<file path="src/rtl/serial_add_sub_unit_pkg.sv">
// ----------------------------------------------------------------------------
// add_sub_pkg
//   Shared definitions for the digit-serial add/subtract unit.
//   state_t : controller states (IDLE, BUSY, DONE)
//   OP_ADD / OP_SUB : encodings of the operation select input
// ----------------------------------------------------------------------------
package add_sub_pkg;

    typedef enum logic [1:0] {
        IDLE = 2'd0,
        BUSY = 2'd1,
        DONE = 2'd2
    } state_t;

    localparam logic OP_ADD = 1'b0;
    localparam logic OP_SUB = 1'b1;

endpackage : add_sub_pkg

</file>
<file path="src/rtl/serial_add_sub_unit_if.sv">
// ----------------------------------------------------------------------------
// serial_add_sub_unit_if
//   Request and result handshakes of the digit-serial add/subtract unit.
//   Request : start_valid / start_ready, operands a, b, op select sub, cin
//   Result  : res_valid / res_ready, result s, flags cout, ovf, zero, neg
//   master : producer of requests and consumer of results (the client)
//   slave  : the arithmetic unit itself
// ----------------------------------------------------------------------------
interface serial_add_sub_unit_if #(
    parameter int WIDTH = 32
);
    logic             start_valid;
    logic             start_ready;
    logic [WIDTH-1:0] a;
    logic [WIDTH-1:0] b;
    logic             sub;
    logic             cin;

    logic             res_valid;
    logic             res_ready;
    logic [WIDTH-1:0] s;
    logic             cout;
    logic             ovf;
    logic             zero;
    logic             neg;

    modport master (
        output start_valid, a, b, sub, cin, res_ready,
        input  start_ready, res_valid, s, cout, ovf, zero, neg
    );

    modport slave (
        input  start_valid, a, b, sub, cin, res_ready,
        output start_ready, res_valid, s, cout, ovf, zero, neg
    );

endinterface : serial_add_sub_unit_if

</file>
<file path="src/rtl/serial_add_sub_unit_digit_adder.sv">
// ----------------------------------------------------------------------------
// full_adder  : one-bit adder cell (a, b, cin -> s, cout).
// digit_adder : combinational DIGIT-bit ripple adder built from full_adder.
//   a, b : DIGIT-bit addends     cin  : carry in
//   s    : DIGIT-bit sum         cout : carry out of the top bit
// ----------------------------------------------------------------------------
module full_adder (
    input  logic a,
    input  logic b,
    input  logic cin,
    output logic s,
    output logic cout
);
    assign s    = a ^ b ^ cin;
    assign cout = (a & b) | (cin & (a ^ b));
endmodule : full_adder

module digit_adder #(
    parameter int DIGIT = 8
) (
    input  logic [DIGIT-1:0] a,
    input  logic [DIGIT-1:0] b,
    input  logic             cin,
    output logic [DIGIT-1:0] s,
    output logic             cout
);
    logic [DIGIT:0] c;

    assign c[0] = cin;

    for (genvar i = 0; i < DIGIT; i++) begin : g_bit
        full_adder u_fa (
            .a    (a[i]),
            .b    (b[i]),
            .cin  (c[i]),
            .s    (s[i]),
            .cout (c[i+1])
        );
    end

    assign cout = c[DIGIT];
endmodule : digit_adder

</file>
<file path="src/rtl/serial_add_sub_unit.sv">
// ----------------------------------------------------------------------------
// serial_add_sub_unit
//   Digit-serial add/subtract unit: one DIGIT-bit slice per clock through a
//   single digit_adder, NDIG = WIDTH/DIGIT cycles per operation.
//   clk   : rising-edge clock
//   rst_n : asynchronous active-low reset
//   bus   : slave side of serial_add_sub_unit_if
//           (request handshake with operands, result handshake with flags)
//   sub=0 computes a+b+cin, sub=1 computes a-b-cin (cin is a borrow-in).
// ----------------------------------------------------------------------------
module serial_add_sub_unit
    import add_sub_pkg::*;
#(
    parameter int WIDTH = 32,
    parameter int DIGIT = 8
) (
    input  logic                  clk,
    input  logic                  rst_n,
    serial_add_sub_unit_if.slave  bus
);

    localparam int NDIG = WIDTH / DIGIT;
    localparam int CW   = (NDIG > 1) ? $clog2(NDIG) : 1;
    localparam logic [CW-1:0] LAST_CNT = CW'(NDIG - 1);

    localparam logic [1:0] ST_IDLE = IDLE;
    localparam logic [1:0] ST_BUSY = BUSY;
    localparam logic [1:0] ST_DONE = DONE;

    if ((WIDTH % DIGIT) != 0) begin : g_bad_digit
        $error("serial_add_sub_unit: DIGIT (%0d) must divide WIDTH (%0d)", DIGIT, WIDTH);
    end

    // Controller and datapath state
    logic [1:0]       state_q,  state_d;
    logic [WIDTH-1:0] a_q,      a_d;       // operand A, shifted right per digit
    logic [WIDTH-1:0] b_q,      b_d;       // effective operand B, shifted right per digit
    logic [WIDTH-1:0] acc_q,    acc_d;     // partial result, filled from the top
    logic             carry_q,  carry_d;
    logic             zacc_q,   zacc_d;    // stays 1 while every digit sum so far is 0
    logic [CW-1:0]    cnt_q,    cnt_d;
    logic             a_sign_q, a_sign_d;
    logic             b_sign_q, b_sign_d;

    // Registered result and flags, updated only on the last BUSY edge
    logic [WIDTH-1:0] s_q,      s_d;
    logic             cout_q,   cout_d;
    logic             ovf_q,    ovf_d;
    logic             zero_q,   zero_d;
    logic             neg_q,    neg_d;

    // Effective operands at accept time
    logic [WIDTH-1:0] b_eff;
    logic             c_eff;

    // Digit adder connections
    logic [DIGIT-1:0] dsum;
    logic             dcout;

    // Shifted versions; the extended vectors keep DIGIT == WIDTH legal
    logic [WIDTH+DIGIT-1:0] a_ext;
    logic [WIDTH+DIGIT-1:0] b_ext;
    logic [WIDTH+DIGIT-1:0] acc_ext;
    logic [WIDTH-1:0]       a_shift;
    logic [WIDTH-1:0]       b_shift;
    logic [WIDTH-1:0]       acc_shift;
    logic                   zacc_next;

    assign b_eff = (bus.sub == OP_SUB) ? ~bus.b : bus.b;
    assign c_eff = bus.cin ^ bus.sub;

    digit_adder #(
        .DIGIT (DIGIT)
    ) u_digit_adder (
        .a    (a_q[DIGIT-1:0]),
        .b    (b_q[DIGIT-1:0]),
        .cin  (carry_q),
        .s    (dsum),
        .cout (dcout)
    );

    assign a_ext     = {{DIGIT{1'b0}}, a_q};
    assign b_ext     = {{DIGIT{1'b0}}, b_q};
    assign acc_ext   = {dsum, acc_q};
    assign a_shift   = a_ext[WIDTH+DIGIT-1:DIGIT];
    assign b_shift   = b_ext[WIDTH+DIGIT-1:DIGIT];
    assign acc_shift = acc_ext[WIDTH+DIGIT-1:DIGIT];
    assign zacc_next = zacc_q & ~(|dsum);

    always_comb begin
        state_d  = state_q;
        a_d      = a_q;
        b_d      = b_q;
        acc_d    = acc_q;
        carry_d  = carry_q;
        zacc_d   = zacc_q;
        cnt_d    = cnt_q;
        a_sign_d = a_sign_q;
        b_sign_d = b_sign_q;
        s_d      = s_q;
        cout_d   = cout_q;
        ovf_d    = ovf_q;
        zero_d   = zero_q;
        neg_d    = neg_q;

        case (state_q)
            ST_IDLE: begin
                if (bus.start_valid) begin
                    state_d  = ST_BUSY;
                    a_d      = bus.a;
                    b_d      = b_eff;
                    carry_d  = c_eff;
                    cnt_d    = '0;
                    zacc_d   = 1'b1;
                    a_sign_d = bus.a[WIDTH-1];
                    b_sign_d = b_eff[WIDTH-1];
                end
            end

            ST_BUSY: begin
                a_d     = a_shift;
                b_d     = b_shift;
                acc_d   = acc_shift;
                carry_d = dcout;
                zacc_d  = zacc_next;
                cnt_d   = cnt_q + CW'(1);
                if (cnt_q == LAST_CNT) begin
                    // Last digit: publish result and flags together
                    state_d = ST_DONE;
                    cnt_d   = '0;
                    s_d     = acc_shift;
                    cout_d  = dcout;
                    zero_d  = zacc_next;
                    neg_d   = acc_shift[WIDTH-1];
                    ovf_d   = (a_sign_q == b_sign_q) && (acc_shift[WIDTH-1] != a_sign_q);
                end
            end

            ST_DONE: begin
                if (bus.res_ready) begin
                    state_d = ST_IDLE;
                end
            end

            default: begin
                state_d = ST_IDLE;
            end
        endcase
    end

    always_ff @(posedge clk or negedge rst_n) begin
        if (!rst_n) begin
            state_q  <= ST_IDLE;
            a_q      <= '0;
            b_q      <= '0;
            acc_q    <= '0;
            carry_q  <= 1'b0;
            zacc_q   <= 1'b0;
            cnt_q    <= '0;
            a_sign_q <= 1'b0;
            b_sign_q <= 1'b0;
            s_q      <= '0;
            cout_q   <= 1'b0;
            ovf_q    <= 1'b0;
            zero_q   <= 1'b0;
            neg_q    <= 1'b0;
        end else begin
            state_q  <= state_d;
            a_q      <= a_d;
            b_q      <= b_d;
            acc_q    <= acc_d;
            carry_q  <= carry_d;
            zacc_q   <= zacc_d;
            cnt_q    <= cnt_d;
            a_sign_q <= a_sign_d;
            b_sign_q <= b_sign_d;
            s_q      <= s_d;
            cout_q   <= cout_d;
            ovf_q    <= ovf_d;
            zero_q   <= zero_d;
            neg_q    <= neg_d;
        end
    end

    assign bus.start_ready = (state_q == ST_IDLE);
    assign bus.res_valid   = (state_q == ST_DONE);
    assign bus.s           = s_q;
    assign bus.cout        = cout_q;
    assign bus.ovf         = ovf_q;
    assign bus.zero        = zero_q;
    assign bus.neg         = neg_q;

endmodule : serial_add_sub_unit

</file>
<file path="src/flat_wrapper.sv">
// flat-port wrapper written by rule: the top's interface ports become plain ports
module serial_add_sub_unit_flat import add_sub_pkg::*;
#(
    parameter int WIDTH = 32,
    parameter int DIGIT = 8
)
  (clk, rst_n, bus_start_valid, bus_a, bus_b, bus_sub, bus_cin, bus_res_ready, bus_start_ready, bus_res_valid, bus_s, bus_cout, bus_ovf, bus_zero, bus_neg);
  serial_add_sub_unit_if #(.WIDTH(WIDTH)) bus_i ();
  input  logic clk;
  input  logic rst_n;
  input wire logic [$bits(bus_i.start_valid)-1:0] bus_start_valid;
  input wire logic [$bits(bus_i.a)-1:0] bus_a;
  input wire logic [$bits(bus_i.b)-1:0] bus_b;
  input wire logic [$bits(bus_i.sub)-1:0] bus_sub;
  input wire logic [$bits(bus_i.cin)-1:0] bus_cin;
  input wire logic [$bits(bus_i.res_ready)-1:0] bus_res_ready;
  output wire logic [$bits(bus_i.start_ready)-1:0] bus_start_ready;
  output wire logic [$bits(bus_i.res_valid)-1:0] bus_res_valid;
  output wire logic [$bits(bus_i.s)-1:0] bus_s;
  output wire logic [$bits(bus_i.cout)-1:0] bus_cout;
  output wire logic [$bits(bus_i.ovf)-1:0] bus_ovf;
  output wire logic [$bits(bus_i.zero)-1:0] bus_zero;
  output wire logic [$bits(bus_i.neg)-1:0] bus_neg;
  assign bus_i.start_valid = bus_start_valid;
  assign bus_i.a = bus_a;
  assign bus_i.b = bus_b;
  assign bus_i.sub = bus_sub;
  assign bus_i.cin = bus_cin;
  assign bus_i.res_ready = bus_res_ready;
  assign bus_start_ready = bus_i.start_ready;
  assign bus_res_valid = bus_i.res_valid;
  assign bus_s = bus_i.s;
  assign bus_cout = bus_i.cout;
  assign bus_ovf = bus_i.ovf;
  assign bus_zero = bus_i.zero;
  assign bus_neg = bus_i.neg;
  serial_add_sub_unit #(.WIDTH(WIDTH), .DIGIT(DIGIT)) u_core (.clk(clk), .rst_n(rst_n), .bus(bus_i));
endmodule
</file>
<file path="config.mk">
export PLATFORM = asap7
export DESIGN_NAME = serial_add_sub_unit_flat
export DESIGN_NICKNAME = d
export VERILOG_FILES = /design/src/rtl/serial_add_sub_unit_pkg.sv /design/src/rtl/serial_add_sub_unit_if.sv /design/src/rtl/serial_add_sub_unit_digit_adder.sv /design/src/rtl/serial_add_sub_unit.sv /design/src/flat_wrapper.sv
export SDC_FILE = /design/constraint.sdc
export NUM_CORES = 1
export LEC_CHECK = 0
export BUFFER_PORTS_ARGS = -buffer_cell BUFx2_ASAP7_75t_R
export CAP_MARGIN = 20
export CORE_ASPECT_RATIO = 1.4
export CORE_MARGIN = 3
export CORE_UTILIZATION = 43
export CORNER = TC
export CTS_CLUSTER_SIZE = 25
export DETAILED_ROUTE_END_ITERATION = 6
export PLACE_DENSITY = 0.71
export SYNTH_ARGS = -nofsm -noshare
export SYNTH_HDL_FRONTEND = slang
export SYNTH_SLANG_ARGS = --single-unit
</file>
<file path="constraint.sdc">
# times in ps, capacitances in fF
create_clock -name clk -period 530 [get_ports clk]
set_input_delay 26.5 -clock clk [delete_from_list [all_inputs] [get_ports clk]]
set_output_delay 26.5 -clock clk [all_outputs]
set_load 0.5 [all_outputs]
</file>
==> results of run 1 <==
layer usage:
metal	vias up	global-route usage [%]
M1	2536	-
M2	3728	11.3
M3	396	12.2
M4	86	3.10
M5	2	3.23
M6	0	0
M7	-	0
path summary, 6_finish.rpt:
| path | start | to | slack [ps] |
|---|---|---|---|
| max in group asynchronous | rst_n | u_core.b_q[29] | 386 |
| worst max-delay path | u_core.a_q[0] | u_core.zacc_q | -15 |
| worst max register to register | u_core.a_q[0] | u_core.zacc_q | -15 |
| min in group asynchronous | rst_n | u_core.bus.s[14] | 9 |
| worst min-delay path | bus_b[18] | u_core.b_q[18] | 3 |
| worst min register to register | u_core.a_q[5] | u_core.a_q[5] | 57 |
logic make-up (layout without fill, tap and decap cells):
family | count (synthesis) | count (layout) | synth area share, %
AO/OA/AOI/OAI | 182 | 182 | 20.9
XOR/XNOR | 33 | 33 | 5.55
adder cells (fa/ha/maj) | 8 | 8 | 1.71
buffers and inverters | 166 | 359 | 9.97
flip-flops | 131 | 131 | 52.1
other | 1 | 131 | 0.0459
AND/OR/NAND/NOR | 103 | 103 | 9.68
critical path, stage by stage (launching register included):
cell,delay [ps]
DFFASRHQNx1,63
INVx2,13
FAx1,22
INVx1,18
FAx1,24
INVx1,17
FAx1,22
INVx1,17
FAx1,22
INVx1,17
FAx1,23
INVx1,17
FAx1,22
INVx1,17
FAx1,32
FAx1,65
INVx1,21
AND4x1,32
AND4x1,34
OA22x2,24
state kept, by name, summed over array words and instances (netlist names), 2 cells and up:
| name | flops |
|---|---|
| u_core.cnt_q | 2 |
| u_core.acc_q | 24 |
| u_core.state_q | 2 |
| u_core.a_q | 32 |
| u_core.bus.s | 32 |
| u_core.b_q | 32 |
through the flow:
stage | area [um2] | cells
after floorplan | 101 | 754
after global placement | 109 | 953
after detailed placement | 109 | 953
after CTS | 121 | 1073
after global routing | 121 | 1075
final | 121 | 1075
power by group:
group	internal [mW]	total (mW)	switching (mW)
Sequential	0.482	0.563	0.0809
Combinational	0.365	0.765	0.400
Clock	0.156	0.287	0.131
cell type report:
class	count	area (um2)
repair buffers	208	15.6
multi-input cells	326	36.2
inverters	119	5.28
tie cells	131	5.73
well taps	128	3.73
clock buffers	20	3.72
fillers	1086	95.0
clock inverters	12	1.60
flip-flops and latches	131	49.7
placed cells by master (no fill, tap or decap), drive strengths merged, types with 3 or more instances in the layout:
cell type / n
INV: 129
XOR2: 32
TIEHI: 131
OA211: 25
AND3: 29
AO32: 36
AO21: 33
AND2: 7
DFFASRHQN: 131
OA21: 32
FA: 8
NAND2: 35
AND4: 3
AOI21: 49
OR3: 27
BUF: 228
OAI21: 3
what timing repair did:
item,CTS,global route
endpoints found under the hold margin,126,2
pin swaps,2,0
setup buffers,1,0
endpoints found under the setup margin,3,4
hold buffers,87,2
gates resized for setup,0,4
==> results.yml, run 1 <==
sta:
  hold_slack_ps: 3.39
  tightest_slew_ps: 212
  timing.final.ws_setup_ps: -15.4
  finalCritPeriodShare_pct: 103
  fin_crit_ps: 545
  rsz0062_at_grt: "yes"
  maxSlewViolCount: 0
  fmax_mhz: 1830
  final_hold_viol_count: 0
  max-slew-margin-rel_pct: 33.7
  fin_skew_ps: 4.86
  setup_tns_ps: -40.1
  setup_violations: 3
pwr:
  power.total_mw: 1.61
  peakVddDrop_v: 0.00369
  leakage_nw: 78.4
  power_density_mw_per_mm2: 13300
clocking:
  clkSinkCount: 131
  cts_max_level: 4
  worstSkewPairLatency_ps: 84
  cts_tree: "built"
  cts_buffers: 17
  clockRootBuffer: "BUFx4"
  path_clk_slew_ps: 16
  clk_path_buf_depth: 2
detailed_routing:
  viasPerCell: 6.28
  vias: 6748
  wl_m4_um: 264
  route.detailed.drc: 0
  wl_m3_um: 1110
  postRouteAntennaNets: 0
  firstDrtPassIters: 4
  routedLengthm2_um: 676
  dr.first_iter.drc_count: 240
  wl_um: 2200
  post_drt_wl_per_cell_um: 2.05
global_route:
  grt_pass1_wl_um: 3360
  first_global_vias: 6224
  grt_max_degree: 80
  grt_usage_pct: 6.07
  gr-total-overflow: 0
logic_synthesis:
  avgSynthCellArea_um2: 0.153
  syn_area_um2: 95.3
  yosysSeqAreaShare_pct: 52.1
  synthTopCellsByCount: "DFFASRHQNx1, INVx1, AOI21x1, AO32x1, NAND2x1"
  async_reset_ff_share_pct: 100
  synth_cell_types: 32
  synth.most_common_cell: "DFFASRHQNx1"
  synth_seq_cells: 131
  synth_area_leader_cell: "DFFASRHQNx1"
  yosys_warnings: 1
  synth_area_leaders: "DFFASRHQNx1, AOI21x1, XOR2x2"
  synth-main-ff-cell: "DFFASRHQNx1"
  syn_inst: 624
  yosys.area.top_type_share_pct: 52.1
layout:
  drive_gt1_share_pct: 36.5
  fin_util_pct: 56.1
  nets: 1012
  antenna_cells: 0
  area_growth_pct: 27.5
floorplan:
  start_util_pct: 44.0
  rows: 64
  dieArea_um2: 439
  ios: 108
  die_h_um: 23.6
  core_um2: 216
  die_w_um: 18.6
hold_path:
  hold_depth: 4
  holdCritPathClass: "in2reg"
placed_design:
  pre_cts_ws_ps: -17.9
  place.gp.congestion: 0.599
  io_buffers: 107
  hpwlAfterDp_um: 1510
critical_path:
  critPathLaunchType: "flop"
  r2r_cells: 19
  end_kind: "flop"
  cp_max_fo: 2
  cp.arrival_ps: 609
  critPathRequiredTime_ps: 593
  path_class: "reg2reg"
outcome:
  violations: "setup timing"
  outcome: "finished with violations"
job:
  drv_cap: 0
Power figures use the tool's default switching activity.
==> run 2, diff against run 1 <==
SYNTH_HIERARCHICAL = 1   (was default)
SYNTH_MINIMUM_KEEP_SIZE = 0   (was default)
==> run 2 against run 1 <==
The flow still finishes with violations (setup timing). Sequential power rose by 3%. Flip-flop and latch count did not move. Hold slack got worse by 0.90 ps. Clock skew rose by 0.66 ps. Via count barely moved. Largest power group unchanged.
==> results.yml, run 2 <==
sta:
  fmax_mhz: 1820
  timing.final.ws_setup_ps: -18.9
  tightest_slew_ps: 211
  hold_slack_ps: 2.49
  fin_crit_ps: 549
  finalCritPeriodShare_pct: 104
  max-slew-margin-rel_pct: 34.0
  fin_skew_ps: 5.52
  setup_violations: 4
  final_hold_viol_count: 0
  rsz0062_at_grt: "yes"
  maxSlewViolCount: 0
logic_synthesis:
  yosysSeqAreaShare_pct: 51.8
  synth.most_common_cell: "DFFASRHQNx1"
  synth_seq_cells: 131
  synth_cell_types: 28
  avgSynthCellArea_um2: 0.149
  syn_area_um2: 95.8
  yosys.area.top_type_share_pct: 51.8
  synth_area_leaders: "DFFASRHQNx1, INVx1, AOI21x1"
  synth-main-ff-cell: "DFFASRHQNx1"
  syn_inst: 641
  synthTopCellsByCount: "DFFASRHQNx1, INVx1, AO21x1, AOI21x1, BUFx2"
  yosys_warnings: 42
  async_reset_ff_share_pct: 100
  synth_area_leader_cell: "DFFASRHQNx1"
critical_path:
  critPathRequiredTime_ps: 590
  r2r_end: "u_core/bus.zero"
  r2r_setup_slack_ps: -19
  r2r_cells: 20
  crit-reg2reg-launch: "u_core/a_q[0]"
  end_kind: "flop"
  critPathLaunchType: "flop"
  cp.arrival_ps: 609
  cp_max_fo: 2
  crit_start: "u_core/a_q[0]"
  path_class: "reg2reg"
placed_design:
  pre_cts_ws_ps: -28.3
  place_inst: 974
  io_buffers: 107
  place.gp.congestion: 0.527
  hpwlAfterDp_um: 1540
hold_path:
  holdCritPathClass: "in2reg"
  hold_start: "bus_b[30]"
  hold_depth: 4
  hold_end: "u_core/b_q[30]"
floorplan:
  core_um2: 217
  rows: 64
  start_util_pct: 44.1
  die_w_um: 18.6
  dieArea_um2: 440
  die_h_um: 23.7
  ios: 108
layout:
  area_growth_pct: 28.8
  fill_cells: 1166
  nets: 1043
  mostFrequentLayoutCells: "BUFx2, DFFASRHQNx1, TIEHIx1, INVx1, AO21x1"
  antenna_cells: 0
  seqCellArea_um2: 49.7
  instances_no_fill: 1106
  layout_commonest_cell: "BUFx2"
  drive_gt1_share_pct: 38.8
  multi_input_comb_area_um2: 35.8
global_route:
  grt_max_degree: 69
  grt_pass1_wl_um: 3390
  grt_usage_pct: 6.07
  gr-total-overflow: 0
  first_global_vias: 6498
detailed_routing:
  dr.first_iter.drc_count: 327
  firstDrtPassIters: 4
  post_drt_wl_per_cell_um: 1.97
  wl_um: 2180
  viasPerCell: 6.10
  vias: 6742
  postRouteAntennaNets: 0
  route.detailed.drc: 0
clocking:
  cts_buffers: 17
  clkSinkCount: 131
  cts_max_level: 4
  worstSkewPairLatency_ps: 84
  path_clk_slew_ps: 15
  clk_path_buf_depth: 2
  cts_tree: "built"
  clockRootBuffer: "BUFx4"
outcome:
  violations: "setup timing"
  outcome: "finished with violations"
pwr:
  leakage_nw: 80.5
  power_density_mw_per_mm2: 13900
  peakVddDrop_v: 0.00429
  power.total_mw: 1.72
job:
  drv_cap: 0
run 2: cell type report:
| class | count | area share [%] |
|---|---|---|
| Tie cell | 131 | 4.64 |
| Clock inverter | 9 | 0.650 |
| Clock buffer | 23 | 3.59 |
| Tap cell | 128 | 3.02 |
| Multi-Input combinational cell | 325 | 29.0 |
| Sequential cell | 131 | 40.2 |
| Inverter | 138 | 5.29 |
| Timing Repair Buffer | 221 | 13.6 |
run 2: metal layers:
layer  global-route usage, %  vias to the layer above  wire (um)
M7                         0                        -          0
M6                         0                        0          0
M5                      2.76                        0        133
M2                      11.2                     3700        677
M4                      3.07                       82        250
M3                      12.6                      369       1120
M1                         -                     2591          -
run 2: worst max-delay path, stage by stage (launching register included):
cell	delay (ps)
DFFASRHQNx1	63
INVx2	13
FAx1	32
INVx3	12
FAx1	30
INVx3	12
FAx1	30
INVx3	12
FAx1	31
INVx3	12
FAx1	30
INVx3	12
FAx1	30
INVx3	12
FAx1	38
BUFx3	25
INVx3	6
OR4x1	31
OR3x1	30
OR5x1	51
OAI21x1	10
run 2: logic make-up after synthesis:
| group | synth area share (%) |
|---|---|
| buf+inv | 10.8 |
| flops | 51.8 |
| fa+ha+maj | 1.70 |
| compound gates | 19.8 |
| simple gates | 10.3 |
| other cells | 0.0456 |
| xor+xnor | 5.52 |
run 2: per-stage QoR:
stage / setup TNS [ps] / cell area (um2) / utilization, %
finish: -55.3 / 123 / 56.8
global route: -157 / 123 / 56.8
floorplan: -24.0 / 102 / -
CTS: -76.2 / 123 / 56.5
global placement: -49.7 / 111 / 50.9
detailed placement: -83.1 / 111 / 50.9
run 2: worst max path at each step:
stage | end | slack (ps) | cells after the start
floorplan | u_core/bus.zero | -16 | 19
global route | u_core/bus.ovf | -42 | 22
CTS | u_core/bus.ovf | -23 | 22
finish | u_core/bus.zero | -19 | 20
global placement | u_core/bus.zero | -20 | 20
detailed placement | u_core/bus.zero | -28 | 20
run 2: timing repair:
item | 4_1_cts | 5_1_grt
endpoints found under the setup margin | 4 | 5
hold endpoints to repair | 114 | 4
pin swaps | 4 | 3
setup buffers | 2 | 2
hold buffers | 93 | 3
run 2: where the power goes:
part | switching, mW | internal [mW]
combinational | 0.423 | 0.412
sequential | 0.0906 | 0.490
clock | 0.123 | 0.179
total | 0.637 | 1.08
==> run 3, diff against run 2 <==
PLACE_DENSITY = 0.68   (was 0.71)
clock period = 710 ps   (was 530 ps; I/O delays follow)
==> run 3 against run 2 <==
Count of clock-buffer cells in the layout increased by 2. Non-clock buffer count shrank 56. Power down 28%. Largest power group unchanged. Largest cell class unchanged. The flow now finishes without violations. Hold slack gained 2.4 ps.
==> results.yml, run 3 (synthesized netlist as in run 2, its figures left out) <==
sta:
  rsz0062_at_grt: "no"
  maxSlewViolCount: 0
  fin_skew_ps: 5.45
  fmax_mhz: 1750
  tightest_slew_ps: 227
  max-slew-margin-rel_pct: 29.2
  final_hold_viol_count: 0
  finalCritPeriodShare_pct: 80.5
  setup_violations: 0
  fin_crit_ps: 571
  hold_slack_ps: 4.89
  setup_tns_ps: 0
job:
  drv_cap: 0
pwr:
  p_int_uw: 774
  p_clk_share_pct: 18.1
  leakage_nw: 75.1
  peakVddDrop_v: 0.00274
  power_frac_comb_pct: 46.8
  power_density_mw_per_mm2: 10400
  p_sw_uw: 463
  sw_frac_of_total_pct: 37.4
  power.total_mw: 1.24
  pwr-share-seq_pct: 35.1
hold_path:
  holdCritPathClass: "in2reg"
  hold_start: "bus_b[0]"
  hold_depth: 4
  hold_end: "u_core/b_q[0]"
clocking:
  worstSkewPairLatency_ps: 84
  clkSinkCount: 131
  cts_buffers: 17
  clockRootBuffer: "BUFx4"
  cts_max_level: 4
  cts_setup_buffers: 0
  cts_tree: "built"
  clk_path_buf_depth: 2
  path_clk_slew_ps: 15
critical_path:
  cp_max_fo: 3
  end_kind: "flop"
  r2r_end: "u_core/bus.zero"
  worstPathCellList: "INVx1, FAx1, INVx3, FAx1, INVx3, FAx1, INVx3, FAx1, INVx3, FAx1, INVx3, FAx1, INVx3, FAx1, INVx3, OR4x1, OR3x1, OR5x1, OAI21x1"
  slowest_delay_ps: 63
  crit-reg2reg-launch: "u_core/a_q[0]"
  cp.arrival_ps: 627
  r2r_cells: 19
  critPathRequiredTime_ps: 766
  r2r_setup_slack_ps: 139
  critPathLaunchType: "flop"
  cp_slowest_cell: "DFFASRHQNx1"
  path_class: "reg2reg"
placed_design:
  hpwlAfterDp_um: 1560
  io_buffers: 107
  place.gp.congestion: 0.522
  place_inst: 966
floorplan:
  core_um2: 217
  dieArea_um2: 440
  ios: 108
  die_h_um: 23.7
  start_util_pct: 44.1
  die_w_um: 18.6
  rows: 64
global_route:
  gr-total-overflow: 0
  grt_usage_pct: 6.02
  grt_pass1_wl_um: 3340
  grt_max_degree: 83
  first_global_vias: 6334
detailed_routing:
  dr.first_iter.drc_count: 179
  route.detailed.drc: 0
  vias: 6568
  post_drt_wl_per_cell_um: 2.07
  wl_um: 2170
  viasPerCell: 6.26
  firstDrtPassIters: 4
  postRouteAntennaNets: 0
layout:
  drive_gt1_share_pct: 34.9
  instances_no_fill: 1049
  fin_util_pct: 54.6
  mostFrequentLayoutCells: "BUFx2, DFFASRHQNx1, TIEHIx1, INVx1, AO21x1"
  layout_commonest_cell: "BUFx2"
  area_growth_pct: 23.9
  nets: 987
  antenna_cells: 0
outcome:
  outcome: "completed"
==> run 3: cell type report <==
type,instances,area (um2)
Fill cell,1173,98.7
Sequential cell,131,49.7
Multi-Input combinational cell,325,35.8
Timing Repair Buffer,165,12.1
Inverter,138,6.52
Tie cell,131,5.73
Clock buffer,25,4.68
Tap cell,128,3.73
Clock inverter,6,0.481
==> run 3: power groups by stage <==
stage	Combinational [mW]	Clock, mW	Sequential, mW
finish	0.579	0.224	0.434
global route	0.614	0.233	0.441
CTS	0.585	0.227	0.435
detailed placement	0.579	0	0.439
global placement	0.572	0	0.438
floorplan	0.507	0	0.426
==> run 3: critical path: cells and delay by family (launching register included) <==
kind                     cells  cell delay, ps
AO/OA/AOI/OAI                1              10
adder cells (fa/ha/maj)      7             243
buffers and inverters        8             105
flip-flops                   1              63
AND/OR/NAND/NOR              3             121
==> run 3: metal layers <==
layer | global-route usage, % | routed length, um | vias to the layer above
M7 | 0 | 0 | -
M6 | 0 | 0 | 0
M5 | 3.23 | 157 | 0
M4 | 3.05 | 237 | 84
M3 | 12.2 | 1080 | 340
M2 | 11.0 | 699 | 3666
M1 | - | - | 2478
==> run 3: how the worst max path moves through the flow <==
stage	from	to	slack, ps
final	u_core/a_q[0]	u_core/bus.zero	139
after global routing	u_core/a_q[0]	u_core/bus.zero	113
after CTS	u_core/a_q[0]	u_core/bus.zero	137
after detailed placement	u_core/a_q[0]	u_core/zacc_q	142
after global placement	u_core/a_q[0]	u_core/zacc_q	155
after floorplan	u_core/a_q[0]	u_core/bus.zero	163
==> run 3: metrics by stage <==
| step | setup slack (ps) | cell area [um2] |
|---|---|---|
| 4_1_cts | 137 | 118 |
| 6_report | 139 | 119 |
| 2_1_floorplan | 163 | 102 |
| 3_5_place_dp | 142 | 110 |
| 5_1_grt | 113 | 119 |
| 3_3_place_gp | 155 | 110 |
==> run 3: timing repair <==
action / 4_1_cts / 5_1_grt
resized for setup: 0 / 0
hold buffers: 47 / 5
endpoints found under the hold margin: 97 / 5
